==> config.mk <==
export PLATFORM = asap7
export DESIGN_NAME = mul_dispatch
export DESIGN_NICKNAME = d
export VERILOG_FILES = /design/src/rtl/mul_pkg.sv /design/src/rtl/mul_field_decode.sv /design/src/rtl/mul_dispatch.sv
export SDC_FILE = /design/constraint.sdc
export NUM_CORES = 1
export LEC_CHECK = 0
export BUFFER_PORTS_ARGS = -buffer_cell BUFx2_ASAP7_75t_R
export CAP_MARGIN = 15
export CORE_MARGIN = 1.2
export CORE_UTILIZATION = 30
export CORNER = TC
export DETAILED_ROUTE_END_ITERATION = 8
export SLEW_MARGIN = 5
export SYNTH_ARGS = -nofsm -noshare
export SYNTH_HDL_FRONTEND = slang
export SYNTH_SLANG_ARGS = --single-unit
==> constraint.sdc <==
# times in ps, capacitances in fF
create_clock -name clk -period 445 [get_ports clk]
set_clock_uncertainty 10 [all_clocks]
set_input_delay 89 -clock clk [delete_from_list [all_inputs] [get_ports clk]]
set_output_delay 89 -clock clk [all_outputs]
set_load 2 [all_outputs]
==> src/rtl/mul_pkg.sv <==
// rtl/mul_pkg.sv - shared constants and types for the MUL dispatch block
package mul_pkg;

    // Opcodes of the four multiply forms; bit 0 selects the register form
    localparam logic [6:0] OP_MULI  = 7'b0111100;
    localparam logic [6:0] OP_MULR  = 7'b0111101;
    localparam logic [6:0] OP_MULSI = 7'b0111110;
    localparam logic [6:0] OP_MULSR = 7'b0111111;

    localparam logic [31:0] NOP_INSTR = {5'b11001, 27'b0};

    // Field bit positions within the instruction word
    localparam int OPC_MSB = 31;
    localparam int OPC_LSB = 25;
    localparam int RD_MSB  = 24;
    localparam int RD_LSB  = 21;
    localparam int RS_MSB  = 20;
    localparam int RS_LSB  = 17;
    localparam int RS2_MSB = 16;
    localparam int RS2_LSB = 13;
    localparam int IMM_MSB = 15;
    localparam int IMM_LSB = 0;

    typedef enum logic [1:0] {
        MT_MULI  = 2'd0,
        MT_MULR  = 2'd1,
        MT_MULSI = 2'd2,
        MT_MULSR = 2'd3
    } mul_type_e;

    typedef enum logic [2:0] {
        S_IDLE    = 3'd0,
        S_LAUNCH  = 3'd1,
        S_WAIT    = 3'd2,
        S_DRAIN   = 3'd3,
        S_RELEASE = 3'd4
    } state_e;

endpackage

==> src/rtl/mul_field_decode.sv <==
// rtl/mul_field_decode.sv - combinational MUL opcode and operand field decoder
module mul_field_decode
    import mul_pkg::*;
#(
    parameter bit ENABLE_MULSR = 1'b0
) (
    input  logic [31:0] i_instr,
    output logic        o_is_mul,
    output logic [1:0]  o_mul_type,
    output logic [3:0]  o_rd,
    output logic [3:0]  o_rs,
    output logic [3:0]  o_rs2,
    output logic [15:0] o_imm,
    output logic        o_illegal
);

    logic [6:0] w_opc;

    assign w_opc = i_instr[OPC_MSB:OPC_LSB];
    assign o_rd  = i_instr[RD_MSB:RD_LSB];
    assign o_rs  = i_instr[RS_MSB:RS_LSB];
    assign o_rs2 = i_instr[RS2_MSB:RS2_LSB];
    assign o_imm = i_instr[IMM_MSB:IMM_LSB];

    // Classify the opcode; MULSR is flagged illegal when the sequencer lacks support
    always_comb begin
        o_is_mul   = 1'b1;
        o_mul_type = MT_MULI;
        o_illegal  = 1'b0;
        case (w_opc)
            OP_MULI:  o_mul_type = MT_MULI;
            OP_MULR:  o_mul_type = MT_MULR;
            OP_MULSI: o_mul_type = MT_MULSI;
            OP_MULSR: begin
                o_mul_type = MT_MULSR;
                o_illegal  = !ENABLE_MULSR;
            end
            default:  o_is_mul = 1'b0;
        endcase
    end

endmodule

==> src/rtl/mul_dispatch.sv <==
// rtl/mul_dispatch.sv - MUL microcode launch handshake between IF and the injection mux
module mul_dispatch
    import mul_pkg::*;
#(
    parameter int BUSY_TIMEOUT = 4,
    parameter bit ENABLE_MULSR = 1'b0
) (
    input  logic        clk,
    input  logic        rst,
    input  logic [31:0] if_instr,
    input  logic        if_valid,
    input  logic        ucode_busy,
    output logic [31:0] id_instr,
    output logic        pc_stall,
    output logic        start_mul,
    output logic [3:0]  dest_reg,
    output logic [3:0]  source_reg,
    output logic [3:0]  rs2_addr,
    output logic [15:0] immediate,
    output logic [1:0]  mul_type,
    output logic        mul_error,
    output logic [15:0] mul_retired_cnt
);

    localparam logic [7:0] TIMER_LAST = 8'(BUSY_TIMEOUT - 1);

    state_e      r_state;
    state_e      w_next;
    logic [7:0]  r_timer;
    logic [3:0]  r_rd;
    logic [3:0]  r_rs;
    logic [3:0]  r_rs2;
    logic [15:0] r_imm;
    logic [1:0]  r_type;
    logic        r_from_drain;
    logic [15:0] r_cnt;

    logic        w_is_mul;
    logic [1:0]  w_type;
    logic [3:0]  w_rd;
    logic [3:0]  w_rs;
    logic [3:0]  w_rs2;
    logic [15:0] w_imm;
    logic        w_illegal;
    logic        w_latch;
    logic        w_stall;
    logic        w_start;
    logic        w_err;
    logic [31:0] w_id;

    mul_field_decode #(
        .ENABLE_MULSR(ENABLE_MULSR)
    ) u_decode (
        .i_instr   (if_instr),
        .o_is_mul  (w_is_mul),
        .o_mul_type(w_type),
        .o_rd      (w_rd),
        .o_rs      (w_rs),
        .o_rs2     (w_rs2),
        .o_imm     (w_imm),
        .o_illegal (w_illegal)
    );

    // State register
    always_ff @(posedge clk or posedge rst) begin
        if (rst) r_state <= S_IDLE;
        else     r_state <= w_next;
    end

    // Next-state and handshake outputs; a MUL seen while busy is still high waits in IDLE
    always_comb begin
        w_next  = r_state;
        w_stall = 1'b0;
        w_start = 1'b0;
        w_err   = 1'b0;
        w_latch = 1'b0;
        w_id    = NOP_INSTR;
        case (r_state)
            S_IDLE: begin
                if (if_valid && w_is_mul) begin
                    w_stall = 1'b1;
                    if (ucode_busy) begin
                        w_next = S_IDLE;
                    end else if (w_illegal) begin
                        w_err  = 1'b1;
                        w_next = S_RELEASE;
                    end else begin
                        w_latch = 1'b1;
                        w_next  = S_LAUNCH;
                    end
                end else begin
                    w_id = if_instr;
                end
            end
            S_LAUNCH: begin
                w_stall = 1'b1;
                w_start = 1'b1;
                w_next  = S_WAIT;
            end
            S_WAIT: begin
                w_stall = 1'b1;
                if (ucode_busy) begin
                    w_next = S_DRAIN;
                end else if (r_timer == TIMER_LAST) begin
                    w_err  = 1'b1;
                    w_next = S_RELEASE;
                end
            end
            S_DRAIN: begin
                w_stall = 1'b1;
                if (!ucode_busy) w_next = S_RELEASE;
            end
            S_RELEASE: begin
                w_next = S_IDLE;
            end
            default: w_next = S_IDLE;
        endcase
    end

    // Operand latches; register forms force immediate=1 to avoid the sequencer clear path
    always_ff @(posedge clk or posedge rst) begin
        if (rst) begin
            r_rd   <= 4'd0;
            r_rs   <= 4'd0;
            r_rs2  <= 4'd0;
            r_imm  <= 16'd0;
            r_type <= 2'd0;
        end else if (w_latch) begin
            r_rd   <= w_rd;
            r_rs   <= w_rs;
            r_rs2  <= w_rs2;
            r_imm  <= w_type[0] ? 16'd1 : w_imm;
            r_type <= w_type;
        end
    end

    // Busy-rise timeout timer, cleared on launch and advanced while waiting
    always_ff @(posedge clk or posedge rst) begin
        if (rst)                     r_timer <= 8'd0;
        else if (r_state == S_LAUNCH) r_timer <= 8'd0;
        else if (r_state == S_WAIT)   r_timer <= r_timer + 8'd1;
    end

    // Retire counter: only releases that followed a busy fall count as completed
    always_ff @(posedge clk or posedge rst) begin
        if (rst) begin
            r_from_drain <= 1'b0;
            r_cnt        <= 16'd0;
        end else begin
            r_from_drain <= (r_state == S_DRAIN);
            if (r_state == S_RELEASE && r_from_drain) r_cnt <= r_cnt + 16'd1;
        end
    end

    // Outputs are forced to their idle values while reset is asserted
    assign pc_stall        = w_stall & ~rst;
    assign start_mul       = w_start & ~rst;
    assign mul_error       = w_err & ~rst;
    assign id_instr        = rst ? NOP_INSTR : w_id;
    assign rs2_addr        = (r_state == S_LAUNCH) ? r_rs2 : if_instr[RS2_MSB:RS2_LSB];
    assign dest_reg        = r_rd;
    assign source_reg      = r_rs;
    assign immediate       = r_imm;
    assign mul_type        = r_type;
    assign mul_retired_cnt = r_cnt;

endmodule
# [Yosys cells after proc, flatten, opt, wreduce, memory -nomap -nowiden]
# Index checks and enable logic that the tools add are counted.
[totals] reg_bits=58 output_inout_bits=81 wordCells=64
[op_classes] add_sub_neg=2 n_eq_ne=12 muxes=30 bitwise=4 reduce_logical=7
[op_table] op="32-bit two-way mux" n=3
[op_table] op="7-bit by 6-bit equality test with 1-bit output, second input constant" n=4
[op_table] op="3-bit two-way mux" n=6
[op_table] op="16-bit by 1-bit adder with 16-bit output, second input constant" n=1
[op_table] op="16-bit two-way mux" n=1
[op_table] op="8-bit two-way mux" n=2
[op_table] op="1-bit two-way mux" n=13
[op_table] op="3-bit one-hot mux with 4 select lines" n=1
[op_table] op="8-bit by 1-bit adder with 8-bit output, second input constant" n=1
[op_table] op="8-bit by 2-bit equality test with 1-bit output, second input constant" n=1
[op_table] op="3-bit by 2-bit equality test with 1-bit output, second input constant" n=2
[op_table] op="2-bit one-hot mux with 3 select lines" n=1
[op_table] op="4-bit two-way mux" n=1
[op_table] op="2-bit != test, second input constant" n=2
[op_table] op="1-bit one-hot mux with 2 select lines" n=2
[op_table] op="4-bit OR reduction" n=1
[op_table] op="1-bit AND" n=3
[op_table] op="3-bit by 1-bit equality test with 1-bit output, second input constant" n=1
[op_table] op="3-bit equality test, second input constant" n=1
[op_table] op="3-bit logical NOT" n=1
[op_table] op="3-bit != test, second input constant" n=1
[op_table] op="3-bit AND reduction" n=1
[op_table] op="3-bit OR reduction" n=1
[op_table] op="1-bit logical AND" n=2
[op_table] op="2 further kinds" n=2

# [Longest topological paths before layout]
# Gate-level depths: netlist (run 1).
[depth] depth_word=7 depth_mapped=7 mapped_depth_nobuf=5

# [Modules after synthesis]
# Synthesis (run 1) repeated with hierarchy kept, for this count alone.
[unflattened] cells_unflattened=365 hier_area_um2=49.120
[modules_own_cells] module="mul_dispatch" instances=1 cells_per_inst=331 area_each_um2=46.321 seq_area_each_um2=21.987
[modules_own_cells] module="mul_field_decode" instances=1 cells_per_inst=34 area_each_um2=2.799 seq_area_each_um2=0.000

# [Worst setup path after synthesis (run 1)]
# Ideal clock, no wire load.
[synth_timing] kind="input-to-output" from="in rst" to="out pc_stall" arrival_ps=347.6 required_ps=346.0 slack_ps=-1.6 path_stages=2 n_path_buf=0 cell_sequence="INVx1 OA211x2"
[synth_between] elab_chain_cells=2
[synth_lines] item="start: declaration" line="mul_dispatch.sv:9" source="input logic rst,"
[synth_lines] item="1-bit NOT" line="mul_dispatch.sv:156" source="assign pc_stall = w_stall & ~rst;"
[synth_lines] item="1-bit AND" line="mul_dispatch.sv:156"
[synth_lines] item="end: declaration" line="mul_dispatch.sv:14" source="output logic pc_stall,"
# No other way between the ends.

# [Worst setup path in the final report (run 1)]
[layout_timing] from="reg r_state[1]" to="out mul_error"
[layout_between] elab_chain_cells=3
[layout_lines] item="start: declaration" line="mul_dispatch.sv:27" source="state_e r_state;"
[layout_lines] item="start signal: assignment" line="mul_dispatch.sv:67" source="else r_state <= w_next;"
[layout_lines] item="3-bit by 2-bit equality test with 1-bit output / 3-bit logical NOT (equally long branches)" line="mul_dispatch.sv:78" source="case (r_state)"
[layout_lines] item="1-bit one-hot mux with 2 select lines (*)" line="mul_dispatch.sv:78"
[layout_lines] item="1-bit AND (*)" line="mul_dispatch.sv:158" source="assign mul_error = w_err & ~rst;"
[layout_lines] item="end: declaration" line="mul_dispatch.sv:21" source="output logic mul_error,"
# Mark *: on every way between the ends. The rest lies on a longest branch, timed or not.

==> impl_results.md, run 1 <==
- Status: finished, final reports clean
- # fillers: 750
- Syn Area/Cell: ~0.14 um^2
- Max Cap Violations: 0
- Number of synthesis warnings: 1
- Post-DP HPWL: 805 um
- Total power: 0.503 mW
- Num ports: 117
- Die area: 214 um^2
- Slew @ Worst Pin: 154 ps
- # resized after CTS: 0
- Share of cells above drive strength 1: 0.438
- Crit path arrival time: 330 ps
- Vias in the first global route: approximately 3300
- Core Area: 144 um^2
- Endpoints failing setup: 0
- All-Layer GR Usage: 0.0596
- Fmax: 2.33 GHz
- TNS Setup: 0 ps
- P per Cell Area: 8450 nW/um^2
- Layout Cells excl Fill: 579
- M2 wire length: 400 um
- Final critical-path share of the clock period: 0.964
- First-pass GRT wire length: 1620 um
- Leakage Power: 47.4 nW
- CTS tree: built
- Worst path required time: 346 ps
- P_int: 0.319 mW
- Net Sw Frac: 0.367
- Vias: 3448
- Root buffer selected by CTS: BUFx4
- CTS max path bufs: 2
- Final ANT Viol Nets: 0
- Largest net degree at the start of global routing: between 50 and 60
- Drt total wl: 1050 um
- # port buffers: 116
- Die width: 14.6 um
- Seq pwr share: 0.315
- Cts hold-fix bufs: 0
- Worst rel slew slack: 0.519
- M3 Routed Length: 473 um
- # diodes: 0
- Final Max Slew Viols: 0
- Worst VDD drop: between 2 and 2.5 mV
- Post-route DRC: 0
- Sw Pwr: between 0.15 and 0.2 mW
- RSZ-0062 raised after global routing: false
- Flops & latches, synth: a little under 60
- DRT Pass-1 Iters: 4
- Number of clock sinks: 58
- Tightest Hold Check Type: input port to async pin
- Clock period minus worst slack: 429 ps
- Gpl congestion: 0.529
- Post-CTS Setup Bufs: 0
- Starting DRT DRC Count: 46
- Count of cell types in the netlist: 29
- Worst Path Max Fanout: 10
- Die H: 14.6 um
- Final #Nets: 524
- Mapped cell area: 44.8 um^2
- Worst-skew pair later-pin latency: 61 ps
- Gate power share: 0.438
- Clk slew on worst S/H paths: 19 ps
- Sequential element share of the synthesized area: 0.490
- Mean routed wirelength per cell: around 1.8 um
- TritonCTS buffer count: 9
- Vias/cell: 5.96
- Area growth syn-to-layout: 32.8%
- DP Cell Count: 565
- Crit path kind: flip-flop to output pin
- Clock network power share: 0.247
- Initial Util: 0.311
- Critical path endpoint category: output pin
- GRT overflow: 0
- Cell Rows: 44
- Startpoint Class: flip-flop
- Final Hold Fails: 0
- Number of H-tree levels: 3
- M4 WL: ~100 um
- Syn Inst Count: 313
path summary, 6_finish.rpt:
kind | from | slack [ps] | depth (start not counted) | end
min in group clk | if_instr[1] | 37 | 2 | immediate[1]
max in group asynchronous | rst | 289 | 3 | mul_retired_cnt[3]
max | r_state[1] | 16 | 7 | mul_error
min | rst | 27 | 2 | r_state[1]
max reg2reg | r_state[0] | 110 | 6 | r_timer[7]
min reg2reg | mul_type[1] | 48 | 1 | mul_type[1]
cells in the mapped netlist, drive strengths merged:
cell       number  share of area
INV            54          0.053
OAI21           7          0.018
OR5             6          0.016
AND2           38          0.074
AO21            9          0.018
OA21           16          0.036
XNOR2          14          0.051
AOI21           4          0.010
DFFASRHQN      58           0.49
BUF            16          0.028
NAND2          16          0.033
AOI22           1         0.0033
AO22           15          0.044
AND5            2         0.0052
OR4             5          0.011
XOR2            3          0.011
AO32            2         0.0052
OR2             4         0.0078
AO221           1         0.0033
NOR2           10          0.020
AND4            4         0.0091
OR3            15          0.029
OA211           1         0.0026
AND3           11          0.021
TIEHI           1        0.00098
final cells by class:
type / count / area (um^2) / area share
Clock buffer: 13 / 1.68 / 0.0281
Timing Repair Buffer: 123 / 9.13 / 0.153
Clock inverter: 1 / 0.0729 / 0.00122
Sequential cell: 58 / 22.0 / 0.369
Tie cell: 58 / 2.54 / 0.0426
Inverter: 54 / 2.39 / 0.0401
Multi-Input combinational cell: 184 / 19.2 / 0.323
Tap cell: 88 / 2.57 / 0.0431
logic make-up after synthesis:
logic type             share of synthesized area
AO/OA/AOI/OAI                              0.141
XOR/XNOR                                  0.0614
buffers and inverters                     0.0806
flip-flops                                 0.490
other                                   0.000975
AND/OR/NAND/NOR                            0.226
stage by stage:
step           setup WS (ps)  utilization  hold slack (ps)  cell area, um^2
6_report                15.9        0.413             27.2             59.6
5_1_grt                 3.60        0.413             23.1             59.6
4_1_cts                 2.71        0.413             25.7             59.5
3_5_place_dp            38.3        0.400             48.1             57.8
3_3_place_gp            48.0        0.400             47.6             57.8
2_1_floorplan           79.5            -             45.2             47.4
per-layer routing:
metal	track usage	up-vias	part of all wire
M6	0	0	0
M3	0.112	214	0.45
M4	0.0250	73	0.099
M7	0	-	0
M1	-	1304	-
M2	0.130	1857	0.38
M5	0.0259	0	0.067
cells in the final DEF, fill, tap and decap left out:
cell type    instances
AND5x1               2
INVx3                1
OR2x2                4
TIEHIx1             58
BUFx2              116
AND2x2              38
BUFx8                2
AND4x1               4
XNOR2x1              2
NOR2x1              10
AO32x1               2
XNOR2x2             12
BUFx6f               1
NAND2x2              1
BUFx4                9
INVx1               52
AO221x1              1
OA211x2              1
OR4x1                5
OA21x2              16
AND3x1              11
AOI21x1              4
BUFx10               2
AO21x1               9
AOI22x1              1
INVx2                2
DFFASRHQNx1         58
OAI21x1              7
AO22x1              15
XOR2x2               3
OR3x1               14
BUFx3                6
NAND2x1             15
OR3x2                1
OR5x1                6
power by group through the flow:
stage | clock (mW) | sequential, mW | combinational [mW]
floorplan | 0 | 0.159 | 0.162
global placement | 0 | 0.161 | 0.220
detailed placement | 0 | 0.162 | 0.222
CTS | 0.127 | 0.159 | 0.222
global route | 0.132 | 0.160 | 0.232
finish | 0.124 | 0.159 | 0.220
worst max-delay path, stage by stage (launching register included):
cell         delay [ps]
DFFASRHQNx1          70
BUFx3                36
INVx2                21
AND2x2               29
AND3x1               29
AO32x1               27
AND4x1               32
BUFx2                23
Power figures use the tool's default switching activity.
==> run 2: changes to the inputs <==
--- a/config.mk
+++ b/config.mk
@@ -8,9 +8,11 @@
 export BUFFER_PORTS_ARGS = -buffer_cell BUFx2_ASAP7_75t_R
 export CAP_MARGIN = 15
 export CORE_MARGIN = 1.2
-export CORE_UTILIZATION = 30
+export CORE_UTILIZATION = 52
 export CORNER = TC
 export DETAILED_ROUTE_END_ITERATION = 8
+export PLACE_DENSITY = 0.82
+export SETUP_SLACK_MARGIN = 50.0
 export SLEW_MARGIN = 5
 export SYNTH_ARGS = -nofsm -noshare
 export SYNTH_HDL_FRONTEND = slang
==> constraint.sdc (replaced) <==
# times in ps, capacitances in fF
create_clock -name clk -period 435 [get_ports clk]
set_clock_uncertainty 10 [all_clocks]
set_input_delay 87 -clock clk [delete_from_list [all_inputs] [get_ports clk]]
set_output_delay 87 -clock clk [all_outputs]
set_load 2 [all_outputs]
==> run 2 against run 1 <==
Compared with the run above: via count is 4.3% higher; non-clock buffer count is 15 higher; wire length hardly changed; largest cell class unchanged; sequential power hardly changed; core utilization is 32 points higher; first-iteration DRC count is 76% higher; total power is 8.1% higher; sequential cell count stayed put; die area is 36% lower; clock power is 6% lower; global-route usage is 3.3 points higher; hold slack better by 3.7 ps.
==> impl_results.md, run 2 (synthesis results as in run 1) <==
- Mean routed wirelength per cell: 1.82 um
- Leakage Power: around 50 nW
- Fin area: 60.6 um^2
- Starting DRT DRC Count: 81
- Cell Rows: 33
- Final #Nets: between 500 and 600
- Worst path required time: 338 ps
- Die width: 11.7 um
- Worst Path Max Fanout: 13
- CP cell instances: BUFx3, NAND2x2, OR3x1, NOR2x2, BUFx6f, AND2x2, BUFx2
- Vias: 3597
- PnR worst setup slack: 38.6 ps
- RSZ-0062 raised after global routing: true
- Max Cap Violations: 0
- Clock period minus worst slack: 396 ps
- Crit path kind: flip-flop to output pin
- DP Cell Count: 543
- Initial Util: 0.545
- Crit path arrival time: 299 ps
- Core Area: 82.3 um^2
- Critical path's largest stage delay: 69 ps
- Total power: 0.544 mW
- Post-DP HPWL: around 770 um
- Worst rel slew slack: 0.458
- R2r setup slk: between 50 and 60 ps
- Number of clock sinks: 58
- Top Layer Used: M5
- Final Hold Fails: 0
- TNS Setup: 0 ps
- Final Max Slew Viols: 0
- M3 Routed Length: 514 um
- Drt total wl: 1050 um
- Root buffer selected by CTS: BUFx2
- Placement Setup Slack: 32.5 ps
- Clk slew on worst S/H paths: approximately 32 ps
- GRT overflow: 0
- DRT Pass-1 Iters: 3
- CTS max path bufs: 2
- Clock network power share: 0.215
- P per Cell Area: about 9000 nW/um^2
- Startpoint Class: flip-flop
- Layout Cells excl Fill: 574
- Sw Pwr: 0.205 mW
- Final critical-path share of the clock period: 0.911
- WHS: 30.9 ps
- Fmax: 2.52 GHz
- CTS tree: built
- Status: finished, final reports clean
- Worst-skew pair later-pin latency: just over 60 ps
- All-Layer GR Usage: 0.0923
- Number of H-tree levels: 3
- Final ANT Viol Nets: 0
- Critical path endpoint category: output pin
- Endpoints failing setup: 0
- P_int: 0.339 mW
- Gpl congestion: 0.548
- Vias/cell: 6.27
- M2 wire length: 345 um
- Area growth syn-to-layout: 35.0%
- Seq pwr share: 0.295
- Final Util: 0.736
- Worst VDD drop: 2.68 mV
- TritonCTS buffer count: 9
- # port buffers: 116
- Vias in the first global route: between 3000 and 4000
- # diodes: 0
- Gate power share: 0.490
- M4 WL: about 110 um
- Most frequent cells in the layout: BUFx2, DFFASRHQNx1, TIEHIx1
- Die area: 137 um^2
- Commonest non-fill, non-tap cell in the layout: BUFx2
- Net Sw Frac: 0.377
- Post-route DRC: 0
- Share of cells above drive strength 1: 0.461
- Largest net degree at the start of global routing: 59
- Worst path slowest cell: DFFASRHQNx1
- First-pass GRT wire length: approximately 1600 um
- Tightest Hold Check Type: input port to flip-flop
- Num ports: 117
- Cts hold-fix bufs: 0
- Placed Area: 57.1 um^2
- Die H: ~12 um
- Slew @ Worst Pin: 173 ps
[run 2: changes by cell type in the layout (fill, tap and decap cells not counted), sizes merged]
cell,change
INV,+2
BUF,+15
[run 2: final cells by class]
cell class	count	area [um^2]
Sequential cell	58	22.0
Fill cell	455	21.7
Multi-Input combinational cell	184	19.3
Timing Repair Buffer	138	10.7
Tie cell	58	2.54
Inverter	54	2.45
Tap cell	66	1.92
Clock buffer	13	1.41
Clock inverter	3	0.219
[run 2: worst max-delay path: cells and delay by family, from the launching register on]
kind,cells,cell delay (ps)
buffers and inverters,3,71
DFF,1,69
and+or+nand+nor,4,94
[run 2: path summary, 6_finish.rpt]
check	endpoint	depth (start not counted)	from
max	id_instr[6]	7	r_state[1]
min	immediate[5]	2	if_instr[5]
max reg2reg	mul_retired_cnt[12]	8	r_state[1]
min reg2reg	mul_type[1]	1	mul_type[1]
max in group asynchronous	dest_reg[3]	3	rst
min in group asynchronous	r_state[1]	3	rst
[run 2: what timing repair did]
item,in CTS,in global routing
hold endpoints to repair,0,0
cloned,1,0
setup endpoints to repair,32,34
gates resized for setup,18,1
pin swaps,5,2
setup buffers,10,4
[run 2: routing by layer]
metal,global-route usage,up-vias
M7,0,-
M5,0.0373,0
M2,0.192,1893
M1,-,1337
M4,0.0309,86
M3,0.191,281
M6,0,0
[run 2: power groups by stage]
stage | registers (mW) | logic, mW | clock network (mW)
floorplan | 0.163 | 0.166 | 0
global placement | 0.165 | 0.224 | 0
detailed placement | 0.165 | 0.227 | 0
CTS | 0.160 | 0.257 | 0.118
global route | 0.162 | 0.278 | 0.123
finish | 0.161 | 0.267 | 0.117
==> run 3: changes to the inputs <==
--- a/config.mk
+++ b/config.mk
@@ -8,10 +8,10 @@
 export BUFFER_PORTS_ARGS = -buffer_cell BUFx2_ASAP7_75t_R
 export CAP_MARGIN = 15
 export CORE_MARGIN = 1.2
-export CORE_UTILIZATION = 52
+export CORE_UTILIZATION = 35
 export CORNER = TC
+export CTS_CLUSTER_DIAMETER = 5
 export DETAILED_ROUTE_END_ITERATION = 8
-export PLACE_DENSITY = 0.82
 export SETUP_SLACK_MARGIN = 50.0
 export SLEW_MARGIN = 5
 export SYNTH_ARGS = -nofsm -noshare
==> run 3 against run 2 <==
Compared with the run above: count of clock-buffer cells in the layout fell by 2; critical path depth unchanged; total power is 12% higher; first-iteration DRC count grew 44%; final cell count is 4.7% higher; sequential cell count is the same; hold slack better by 2.3 ps; sequential share of layout area fell by 2.6 points; die area grew 38%.
==> impl_results.md, run 3 (synthesis results as in run 1) <==
- Final Max Slew Viols: 0
- Mean routed wirelength per cell: about 1.9 um
- R2R Path Start: r_state[2]
- Max Cap Violations: 0
- TritonCTS buffer count: 9
- Vias in the first global route: roughly 3300
- Most frequent cells in the layout: BUFx2, DFFASRHQNx1, TIEHIx1
- Vias/cell: 6.03
- Worst path required time: around 340 ps
- Gpl congestion: ~0.54
- Area growth syn-to-layout: 45.5%
- Worst-skew pair later-pin latency: 62 ps
- Reg2Reg Depth: 8
- Share of cells above drive strength 1: 0.476
- Post-DP HPWL: slightly above 800 um
- M3 Routed Length: roughly 550 um
- M4 WL: approximately 100 um
- Status: finished, final reports clean
- Crit path kind: flip-flop to output pin
- Starting DRT DRC Count: 117
- Fmax: 2.55 GHz
- # port buffers: 116
- WHS: 33.3 ps
- TNS Setup: 0 ps
- Endpoints failing setup: 0
- Final critical-path share of the clock period: 0.903
- Die H: between 10 and 15 um
- CTS tree: built
- M2 wire length: 397 um
- Num ports: 117
- Leakage Power: 60.1 nW
- Final ANT Viol Nets: 0
- Tightest Hold Check Type: input port to flip-flop
- First-pass GRT wire length: 1700 um
- DRT Pass-1 Iters: 3
- # diodes: 0
- Post-route DRC: 0
- Largest net degree at the start of global routing: 44
- Initial Util: 0.361
- Clk slew on worst S/H paths: 22 ps
- RSZ-0062 raised after global routing: true
- Crit path arrival time: 296 ps
- Worst rel slew slack: 0.639
- Number of H-tree levels: 3
- Startpoint Class: flip-flop
- R2r setup slk: 62 ps
- CTS max path bufs: 2
- Worst VDD drop: 4.55 mV
- Core Area: 124 um^2
- Die area: 188 um^2
- Drt total wl: 1110 um
- Placement Setup Slack: roughly 47 ps
- GRT overflow: 0
- Worst Path Max Fanout: 6
- Commonest non-fill, non-tap cell in the layout: BUFx2
- Final #Nets: 550
- Number of clock sinks: 58
- Cts hold-fix bufs: 0
- Clock period minus worst slack: 393 ps
- Vias: 3625
- Cell Rows: 41
- Final Hold Fails: 0
- Critical path endpoint category: output pin
- Die width: 13.7 um
- Critical path endpoint: id_instr[1]
- P per Cell Area: about 9300 nW/um^2
- RR Endpoint: mul_retired_cnt[15]
- Slew @ Worst Pin: approximately 120 ps
- PnR worst setup slack: 42.1 ps
- Root buffer selected by CTS: BUFx4
- Critical path origin: r_state[1]
- All-Layer GR Usage: 0.0705
## run 3: final cells by class
cell class	count	area, um^2
multi-input combinational	184	20.3
inverter	54	2.41
tap	82	2.39
sequential	58	22.0
tie	58	2.54
clock inverter	5	0.423
fill	658	59.1
timing repair buffer	149	13.9
clock buffer	11	1.33
## run 3: metrics by stage
step	cells	power, mW	instance area, um^2	util
CTS	599	0.579	63.0	0.507
floorplan	370	0.329	47.4	-
detailed placement	559	0.390	57.6	0.463
finish	601	0.607	65.2	0.525
global placement	559	0.389	57.6	0.463
global route	601	0.630	65.2	0.525
## run 3: worst min path at each step
| stage | start | to | slack [ps] | depth (start not counted) |
|---|---|---|---|---|
| floorplan | immediate[0] | immediate[0] | 45 | 1 |
| global placement | immediate[0] | immediate[0] | 47 | 1 |
| detailed placement | immediate[0] | immediate[0] | 48 | 1 |
| CTS | if_instr[3] | immediate[3] | 32 | 2 |
| global route | if_instr[4] | immediate[4] | 28 | 2 |
| finish | if_instr[3] | immediate[3] | 33 | 2 |
## run 3: worst max-delay path: stages (launching register included)
cell         delay, ps
DFFASRHQNx1         63
BUFx3               25
NAND2x2              9
OR3x2               41
NOR2x2              28
BUFx6f              27
AND2x2              22
BUFx6f              17
## run 3: power breakdown
| part | switching (mW) | internal (mW) | leakage [nW] | total (mW) |
|---|---|---|---|---|
| logic | 0.141 | 0.181 | 48.6 | 0.322 |
| clock network | 0.0638 | 0.0616 | 2.17 | 0.125 |
| registers | 0.0161 | 0.144 | 9.28 | 0.160 |
## run 3: layer usage
| layer | track usage | part of all wire | vias up |
|---|---|---|---|
| M7 | 0 | 0 | - |
| M6 | 0 | 0 | 0 |
| M5 | 0.0316 | 0.054 | 0 |
| M4 | 0.0273 | 0.093 | 91 |
| M3 | 0.138 | 0.50 | 254 |
| M2 | 0.149 | 0.36 | 1922 |
| M1 | - | - | 1358 |
## run 3: repair_timing
action | CTS | global route
setup endpoints to repair | 36 | 37
pin swaps | 9 | 8
gates cloned | 3 | 1
gates resized for setup | 48 | 58
setup buffers | 21 | 1
